File: config.mk
export PLATFORM = ihp-sg13g2
export DESIGN_NAME = cm_sketch_ctrl
export DESIGN_NICKNAME = d
export VERILOG_FILES = /design/src/rtl/cm_sketch_ctrl.sv
export SDC_FILE = /design/constraint.sdc
export NUM_CORES = 1
export LEC_CHECK = 0
export BUFFER_PORTS_ARGS = -buffer_cell sg13g2_buf_4
export CAP_MARGIN = 15
export CORE_MARGIN = 25
export CORE_UTILIZATION = 42
export CTS_CLUSTER_DIAMETER = 60
export DETAILED_ROUTE_END_ITERATION = 8
export HOLD_SLACK_MARGIN = 0.03
export MAX_ROUTING_LAYER = Metal4
export PLACE_DENSITY_LB_ADDON = 0.25
export SYNTH_ARGS = -nofsm -noshare
export SYNTH_HDL_FRONTEND = slang
export SYNTH_SLANG_ARGS = --single-unit
File: constraint.sdc
create_clock -name clk -period 1.8 [get_ports clk]
set_input_delay 0.36 -clock clk [delete_from_list [all_inputs] [get_ports clk]]
set_output_delay 0.36 -clock clk [all_outputs]
set_load 0.05 [all_outputs]
File: src/rtl/cm_sketch_ctrl.sv
// cm_sketch_ctrl: front-end controller for the count-min sketch pipeline.
// Round-robin arbitrates NUM_REQ requesters onto the single sketch update
// port and manages epochs. An epoch ends after EPOCH_LEN updates or on a
// flush. The block then drains the pipeline and sweeps a clear over all W rows.
// Optional statistics counters are enabled with the macro CM_SKETCH_CTRL_STATS_EN.
module cm_sketch_ctrl #(
    parameter int NUM_REQ   = 4,
    parameter int W         = 4096,
    parameter int HASH_SIZE = $clog2(W),
    parameter int ADDR_SIZE = 22,
    parameter int EPOCH_LEN = 65536,
    parameter int PIPE_LAT  = 8,
    parameter int CNT_W     = 32
) (
    input  logic                         clk,
    input  logic                         rst,
    input  logic [NUM_REQ-1:0]           req_valid,
    input  logic [NUM_REQ*ADDR_SIZE-1:0] req_addr,
    output logic [NUM_REQ-1:0]           req_ready,
    input  logic                         flush_req,
    output logic                         sk_valid,
    output logic [ADDR_SIZE-1:0]         sk_addr,
    output logic                         clr_valid,
    output logic [HASH_SIZE-1:0]         clr_idx,
    output logic                         busy,
    output logic                         epoch_done
`ifdef CM_SKETCH_CTRL_STATS_EN
    ,
    output logic [CNT_W-1:0]             stat_accepted,
    output logic [CNT_W-1:0]             stat_epochs
`endif
);

    localparam int PTR_W = (NUM_REQ > 1) ? $clog2(NUM_REQ) : 1;
    localparam int EC_W  = (EPOCH_LEN > 1) ? $clog2(EPOCH_LEN + 1) : 1;
    localparam int DC_W  = (PIPE_LAT > 1) ? $clog2(PIPE_LAT) : 1;

    typedef enum logic [1:0] {
        RUN   = 2'd0,
        DRAIN = 2'd1,
        CLEAR = 2'd2
    } state_t;

    state_t               state;
    logic [PTR_W-1:0]     rr_ptr;
    logic [EC_W-1:0]      epoch_cnt;
    logic [DC_W-1:0]      drain_cnt;

    logic                 grant_any;
    logic [PTR_W-1:0]     next_ptr;
    logic [ADDR_SIZE-1:0] sel_addr;
    logic [EC_W-1:0]      epoch_inc;
    logic                 limit_hit;
    logic                 sweep_done;

    // Round-robin search starting at rr_ptr; only the winner sees ready, and only in RUN
    always_comb begin
        int               cand;
        logic [PTR_W-1:0] cand_ptr;
        grant_any = 1'b0;
        next_ptr  = '0;
        sel_addr  = '0;
        req_ready = '0;
        cand      = 0;
        cand_ptr  = '0;
        if (state == RUN) begin
            for (int i = 0; i < NUM_REQ; i++) begin
                cand = int'(rr_ptr) + i;
                if (cand >= NUM_REQ) begin
                    cand = cand - NUM_REQ;
                end
                cand_ptr = PTR_W'(cand);
                if (!grant_any && req_valid[cand_ptr]) begin
                    grant_any           = 1'b1;
                    req_ready[cand_ptr] = 1'b1;
                    sel_addr            = ADDR_SIZE'(req_addr >> (cand * ADDR_SIZE));
                    next_ptr            = (cand == NUM_REQ - 1) ? '0 : PTR_W'(cand + 1);
                end
            end
        end
    end

    assign epoch_inc  = epoch_cnt + EC_W'(1);
    assign limit_hit  = (EPOCH_LEN != 0) && grant_any && (epoch_inc == EC_W'(EPOCH_LEN));
    assign sweep_done = (state == CLEAR) && clr_valid && (clr_idx == HASH_SIZE'(W - 1));

    // Epoch FSM: forwards granted updates, drains in-flight work, then sweeps the clear
    always_ff @(posedge clk or posedge rst) begin
        if (rst) begin
            state      <= CLEAR;
            rr_ptr     <= '0;
            epoch_cnt  <= '0;
            drain_cnt  <= '0;
            sk_valid   <= 1'b0;
            sk_addr    <= '0;
            clr_valid  <= 1'b0;
            clr_idx    <= '0;
            busy       <= 1'b0;
            epoch_done <= 1'b0;
        end else begin
            sk_valid   <= 1'b0;
            sk_addr    <= '0;
            epoch_done <= 1'b0;
            case (state)
                RUN: begin
                    clr_valid <= 1'b0;
                    if (grant_any) begin
                        sk_valid  <= 1'b1;
                        sk_addr   <= sel_addr;
                        rr_ptr    <= next_ptr;
                        epoch_cnt <= epoch_inc;
                    end
                    if (flush_req || limit_hit) begin
                        state     <= DRAIN;
                        busy      <= 1'b1;
                        drain_cnt <= '0;
                    end
                end
                DRAIN: begin
                    busy <= 1'b1;
                    if (drain_cnt == DC_W'(PIPE_LAT - 1)) begin
                        state     <= CLEAR;
                        clr_valid <= 1'b1;
                        clr_idx   <= '0;
                    end else begin
                        drain_cnt <= drain_cnt + DC_W'(1);
                    end
                end
                CLEAR: begin
                    busy <= 1'b1;
                    if (!clr_valid) begin
                        // Coming out of reset clr_idx is already 0, so this is the row-0 strobe
                        clr_valid <= 1'b1;
                    end else if (sweep_done) begin
                        clr_valid  <= 1'b0;
                        clr_idx    <= '0;
                        epoch_done <= 1'b1;
                        epoch_cnt  <= '0;
                        busy       <= 1'b0;
                        state      <= RUN;
                    end else begin
                        clr_idx <= clr_idx + HASH_SIZE'(1);
                    end
                end
                default: begin
                    state <= CLEAR;
                end
            endcase
        end
    end

`ifdef CM_SKETCH_CTRL_STATS_EN
    // Lifetime statistics, saturating, untouched by epoch boundaries
    always_ff @(posedge clk or posedge rst) begin
        if (rst) begin
            stat_accepted <= '0;
            stat_epochs   <= '0;
        end else begin
            if (grant_any && (stat_accepted != {CNT_W{1'b1}})) begin
                stat_accepted <= stat_accepted + CNT_W'(1);
            end
            if (sweep_done && (stat_epochs != {CNT_W{1'b1}})) begin
                stat_epochs <= stat_epochs + CNT_W'(1);
            end
        end
    end
`endif

endmodule

==> metrics.cfg, run 1 <==
[drt]
viasPerCell = 6.73
routedWlPerCell_um = 32.4
wl_metal2_mm = 12.6
firstDrtPassIters = 5
route.metal4.wl_mm = 1.06
num_vias = 5166
drc = 0
drtIter0Drc = 394
route.metal3.wl_mm = 11.3
ant_nets = 0
drt-total-wl_mm = 24.9

[synthesis]
synthesis.nets = 674
ys.flop_type = dfrbpq_1
yosysWarnings = 1
ys_seq_area_share_pct = 34.0
synth_area_um2 = 8940
synthTopCellsByCount = 62 x dfrbpq_1, 53 x nor2_1, 39 x a21oi_1, 38 x nand2_1, 36 x a22oi_1
synth_top_area_cell = dfrbpq_1
synth.distinct_cells = 36
synth_area_leaders = dfrbpq_1 34%, mux4_1 8.9%, mux2_1 6.5%
yosys.cell_count.top_type = dfrbpq_1
synthCells = 579
ys_ff_latch = 62
syn_avg_cell_area_um2 = 15.4
yosysTopAreaCellShare_pct = 34.0

[status]
outcome = finished, violations left
violations = max-fanout violations

[clocking]
clock_latency_ns = 0.29
cts_root_buf = buf_8
clock_path_buffers = 2
h-tree-depth = 4
cts_tree = done
path_clk_slew_ns = 0.03
postCtsHoldBufs = 0
cts_buffers = 17
clock-sinks = 62

[setup_path]
critPathLaunch = rr_ptr[1]$_DFFE_PP0P_
crit_path_end_kind = primary output
crit_path_start_kind = flop
cp.arrival_ns = 1.34
regToRegEndpoint = sk_addr[14]$_DFF_PP0_
crit_end = req_ready[0]
cp_max_fo = 7
reg2reg_depth = 7
rrSetupSlack_ns = 0.21
r2r-start = rr_ptr[1]$_DFFE_PP0P_
required_ns = 1.44
criticalPathCategory = reg -> out

[grt]
grt-ovfl-total = 0
grt_max_degree = 17
grt_pass1_wl_mm = 37.9
grt_usage_pct = 12.0
grt_pass1_vias = 5269
antenna_found_initial = 0

[timing]
tightest_slew_ns = 0.408
maxSlewViolCount = 0
tns_ns = 0
rsz0062_at_grt = false
setup_slack_ns = 0.105
slew_headroom_pct = 83.7
fanout_violations = 1
timing.final.crit_period_ns = 1.70
hold_viol_final = 0
fmax_mhz = 590
finalSetupViolCount = 0
fin_crit_sh_pct = 94.2
finClkSkew_ns = 0.00705

[die]
taps = 0
initial_core_util_pct = 42.8
ioPinCount = 137
die_h_um = 196
rows = 38
die_w_um = 196
coreArea_um2 = 20900
die_area_um2 = 38400

[power]
leakage_nw = 655
total_power_mw = 4.22
powerDensity_nw_per_um2 = 356
peakVddDrop_uv = 8280

[placement]
globalplace.congestion = 0.727
place_area_um2 = 11000
pre_cts_ws_ns = 0.0855
hpwl_mm = 21.0
io_buffers = 136

[final_layout]
fin_area_um2 = 11800
diodes = 0
fin_nets = 863
area_growth_pct = 32.4
fin_util_pct = 56.7
drive_above_1_share_pct = 23.2

[run]
max_cap_violations = 0

[min_path]
hp-class = in -> reg

==> power by group <==
group	internal [mW]	switching, mW	total (mW)
Sequential	1.83	0.00499	1.84
Combinational	0.293	0.273	0.566
Clock	1.33	0.487	1.82
Total	3.45	0.765	4.22
==> metrics by stage <==
step	cells	hold WS (ns)
floorplan	579	0.283
global placement	748	0.300
detailed placement	748	0.307
CTS	767	0.265
global route	768	0.275
finish	768	0.284
==> layout make-up <==
class                           instances  area, um2
Clock buffer                           17        749
Clock inverter                          2       10.9
Fill cell                            1131       9050
Inverter                               17       92.5
Multi-Input combinational cell        451       5340
Sequential cell                        62       3040
Timing Repair Buffer                  219       2610
==> worst min-delay path by stage <==
stage	cells past startpoint	startpoint	slack, ns	endpoint
after detailed placement	1	epoch_cnt[14]$_DFFE_PP0P_	0.31	epoch_cnt[14]$_DFFE_PP0P_
after CTS	3	req_addr[71]	0.27	sk_addr[5]$_DFF_PP0_
after global routing	3	req_addr[17]	0.27	sk_addr[17]$_DFF_PP0_
final	3	req_addr[17]	0.28	sk_addr[17]$_DFF_PP0_
after global placement	1	epoch_cnt[14]$_DFFE_PP0P_	0.30	epoch_cnt[14]$_DFFE_PP0P_
after floorplan	1	epoch_cnt[14]$_DFFE_PP0P_	0.28	epoch_cnt[14]$_DFFE_PP0P_
==> state kept, by name, indices dropped and copies added (netlist names) <==
name,count
sk_addr,22
epoch_cnt,17
clr_idx,12
drain_cnt,3
rr_ptr,2
state,2
busy,1
clr_valid,1
epoch_done,1
sk_valid,1
==> worst max-delay path, stage by stage (launching register included) <==
cell and delay (ns):
dfrbpq_2 0.22, buf_2 0.13, o21ai_1 0.10, a21oi_1 0.15, nor2b_1 0.15, nor2b_1 0.14
buf_4 0.16
==> per-layer routing <==
metal	GRT usage [%]	part of all wire (%)	up-vias
Metal1	-	-	2575
Metal2	21.5	50	2401
Metal3	13.8	45	190
Metal4	0.137	4.2	0
Metal5	-	0	-
==> kinds of logic (layout without fill, tap and decap cells) <==
kind of cell	after synthesis	in the layout	synth area share (%)
flops	62	62	34.0
xor+xnor	23	23	3.73
simple gates	235	235	23.6
mux	54	54	15.7
compound gates	139	139	16.6
buf+inv	66	255	6.49
==> what timing repair did <==
action,CTS,global route
setup buffers,0,1
endpoints found under the setup margin,0,5
gates resized for setup,0,9
==> placed cells by master (no fill, tap or decap), types with 2 or more instances in the layout <==
| cell type | synthesis | layout |
|---|---|---|
| buf_8 | 1 | 2 |
| a22oi_1 | 36 | 36 |
| nand2_1 | 38 | 38 |
| and3_1 | 8 | 8 |
| buf_2 | 23 | 11 |
| or3_2 | 2 | 2 |
| nor3_1 | 15 | 15 |
| xor2_1 | 13 | 13 |
| a21oi_1 | 39 | 39 |
| dfrbpq_2 | 0 | 2 |
| buf_16 | 1 | 16 |
| dfrbpq_1 | 62 | 60 |
| nand2b_1 | 18 | 17 |
| nor4_1 | 2 | 2 |
| and4_1 | 3 | 3 |
| a21o_1 | 10 | 10 |
| or2_1 | 6 | 6 |
| nand4_1 | 21 | 21 |
| nor2b_1 | 16 | 15 |
| or2_2 | 2 | 2 |
| o21ai_1 | 32 | 32 |
| xnor2_1 | 10 | 10 |
| and2_1 | 23 | 23 |
| buf_1 | 19 | 71 |
| mux4_1 | 21 | 21 |
| buf_4 | 5 | 136 |
| nand3b_1 | 5 | 5 |
| nand3_1 | 20 | 20 |
| nor2b_2 | 1 | 2 |
| nor2_1 | 53 | 53 |
| a221oi_1 | 21 | 21 |
| inv_1 | 17 | 19 |
| mux2_1 | 32 | 32 |
(Power assumes the default switching activity.)
==> run 2, diff against run 1 <==
==> constraint.sdc (replaced) <==
create_clock -name clk -period 1.5 [get_ports clk]
set_input_delay 0.3 -clock clk [delete_from_list [all_inputs] [get_ports clk]]
set_output_delay 0.3 -clock clk [all_outputs]
set_load 0.05 [all_outputs]
==> metrics.cfg, run 2 (synthesized netlist as in run 1, its figures left out) <==
[grt]
grt_pass1_vias = 5493  ; +4.3%
grt_usage_pct = 12.2  ; +0.25 points
grtUsagemetal2_pct = 22.6  ; +1.1 points
grt_max_degree = 17  ; unchanged
grt_pass1_wl_mm = 39.0  ; +2.7%
antenna_found_initial = 0  ; unchanged
grt-ovfl-total = 0  ; unchanged
metal3_usage_pct = 13.6  ; -0.23 points
busiest_layer = Metal2
use_metal4_pct = 0.172  ; +0.034 points

[clocking]
cts_root_buf = buf_8
clock-sinks = 62  ; unchanged
cts_buffers = 17  ; unchanged
postCtsHoldBufs = 0  ; unchanged
path_clk_slew_ns = 0.03  ; about the same
cts_tree = done
h-tree-depth = 4  ; unchanged
clock_latency_ns = 0.29  ; about the same
clock_path_buffers = 2  ; unchanged

[final_layout]
drive_above_1_share_pct = 25.7  ; +2.5 points
diodes = 0  ; unchanged
area_growth_pct = 39.3
reg.largest.list = sk_addr x22, epoch_cnt x17, clr_idx x12
nFillCells = 1082  ; -4.3%
fin_util_pct = 59.6  ; +3.0 points
layout_common_cells = 137 x buf_4, 100 x buf_1, 60 x dfrbpq_1
regMostFlops = sk_addr
layout_commonest_cell = buf_4
fin_nets = 912  ; +5.7%
largest_reg_flops = 22  ; unchanged
final_cells = 817  ; +6.4%
fin_area_um2 = 12500  ; +5.2%

[placement]
globalplace.congestion = 0.732  ; +0.66%
pre_cts_ws_ns = 0.0189  ; -0.0666 ns
place_area_um2 = 11300  ; +2.5%
dp_cells = 772  ; +3.2%
hpwl_mm = 21.1  ; +0.36%
io_buffers = 136  ; unchanged

[drt]
num_vias = 5363  ; +3.8%
drt-total-wl_mm = 25.7  ; +3.3%
firstDrtPassIters = 5  ; unchanged
routedWlPerCell_um = 31.5  ; -2.9%
viasPerCell = 6.56  ; -2.4%
ant_nets = 0  ; unchanged
drc = 0  ; unchanged
drtIter0Drc = 500  ; +27%

[timing]
finalSetupViolCount = 0  ; unchanged
fmax_mhz = 682
tns_ns = 0  ; unchanged
maxSlewViolCount = 0  ; unchanged
rsz0062_at_grt = true
tightest_slew_ns = 0.370  ; -0.0379 ns
finClkSkew_ns = 0.00293  ; -0.00412 ns
setup_slack_ns = 0.0338  ; -0.0712 ns
fin_crit_sh_pct = 97.7
hold_viol_final = 0  ; unchanged
fanout_violations = 1  ; unchanged
hold_ws_ns = 0.187  ; -0.0970 ns
timing.final.crit_period_ns = 1.47
slew_headroom_pct = 85.2  ; +1.5 points

[status]
violations = max-fanout violations
outcome = finished, violations left

[power]
internal_power_mw = 4.19  ; +21%
peakVddDrop_uv = 13100  ; +58%
total_power_mw = 5.13  ; +21%
pwr-share-comb_pct = 14.6  ; +1.2 points
seq_power_share_pct = 43.0  ; -0.5 points
leakage_nw = 631  ; -3.7%
p_sw_mw = 0.935  ; +22%
swShare_pct = 18.2  ; +0.12 points
power_frac_clock_pct = 42.4  ; -0.7 points
powerDensity_nw_per_um2 = 411  ; +15%

[die]
taps = 0  ; unchanged
ioPinCount = 137  ; unchanged
die_area_um2 = 38400  ; unchanged
rows = 38  ; unchanged
coreArea_um2 = 20900  ; unchanged
die_w_um = 196  ; unchanged
die_h_um = 196  ; unchanged
initial_core_util_pct = 42.8  ; unchanged

[run]
max_cap_violations = 0  ; unchanged

[setup_path]
crit_path_start_kind = flop
required_ns = 1.20  ; -0.24 ns
criticalPathCategory = reg -> out
crit_path_end_kind = primary output
cp.arrival_ns = 1.17  ; -0.17 ns
cp_max_fo = 5  ; -2

[min_path]
hp-class = in -> reg

-- run 2: power groups by stage --
stage               combinational (mW)  clock, mW  sequential, mW
floorplan                        0.391          0            2.22
global placement                 0.680          0            2.22
detailed placement               0.697          0            2.22
CTS                              0.715       2.20            2.20
global route                     0.805       2.27            2.20
finish                           0.750       2.17            2.20
-- run 2: worst paths after layout --
| kind | from | endpoint | slack [ns] | depth (start not counted) |
|---|---|---|---|---|
| worst min register to register | epoch_cnt[14]$_DFFE_PP0P_ | epoch_cnt[14]$_DFFE_PP0P_ | 0.32 | 1 |
| worst max register to register | rr_ptr[1]$_DFFE_PP0P_ | sk_addr[20]$_DFF_PP0_ | 0.07 | 10 |
| min in group asynchronous | rst | busy$_DFFE_PP0P_ | 0.26 | 2 |
| worst min-delay path | req_addr[30] | sk_addr[8]$_DFF_PP0_ | 0.19 | 3 |
| max in group asynchronous | rst | epoch_cnt[3]$_DFFE_PP0P_ | 0.80 | 4 |
| worst max-delay path | rr_ptr[1]$_DFFE_PP0P_ | req_ready[2] | 0.03 | 7 |
-- run 2: metal layers --
layer,share of wire (%),routed length (um)
Metal2,52,13400
Metal3,44,11200
Metal4,4.5,1150
Metal5,0,0
-- run 2: what timing repair did --
action,CTS,global route
setup buffers,13,15
setup endpoints to repair,4,17
pin swaps,2,11
gates resized for setup,19,23
gates cloned,0,0
-- run 2: cell type report --
cell class | instances | area (um2) | share of cell area [%]
clock inverters | 2 | 10.9 | 0.0874
clock buffers | 17 | 749 | 6.01
repair buffers | 268 | 3170 | 25.4
flip-flops and latches | 62 | 3040 | 24.4
inverters | 17 | 94.3 | 0.757
multi-input cells | 451 | 5390 | 43.3
-- run 2: critical path, cell delays in order (launching register included) --
cell      delay, ns
dfrbpq_2       0.21
buf_8          0.09
buf_8          0.07
nand2b_2       0.11
nand2b_1       0.04
a22oi_1        0.10
nor3_2         0.13
buf_8          0.13
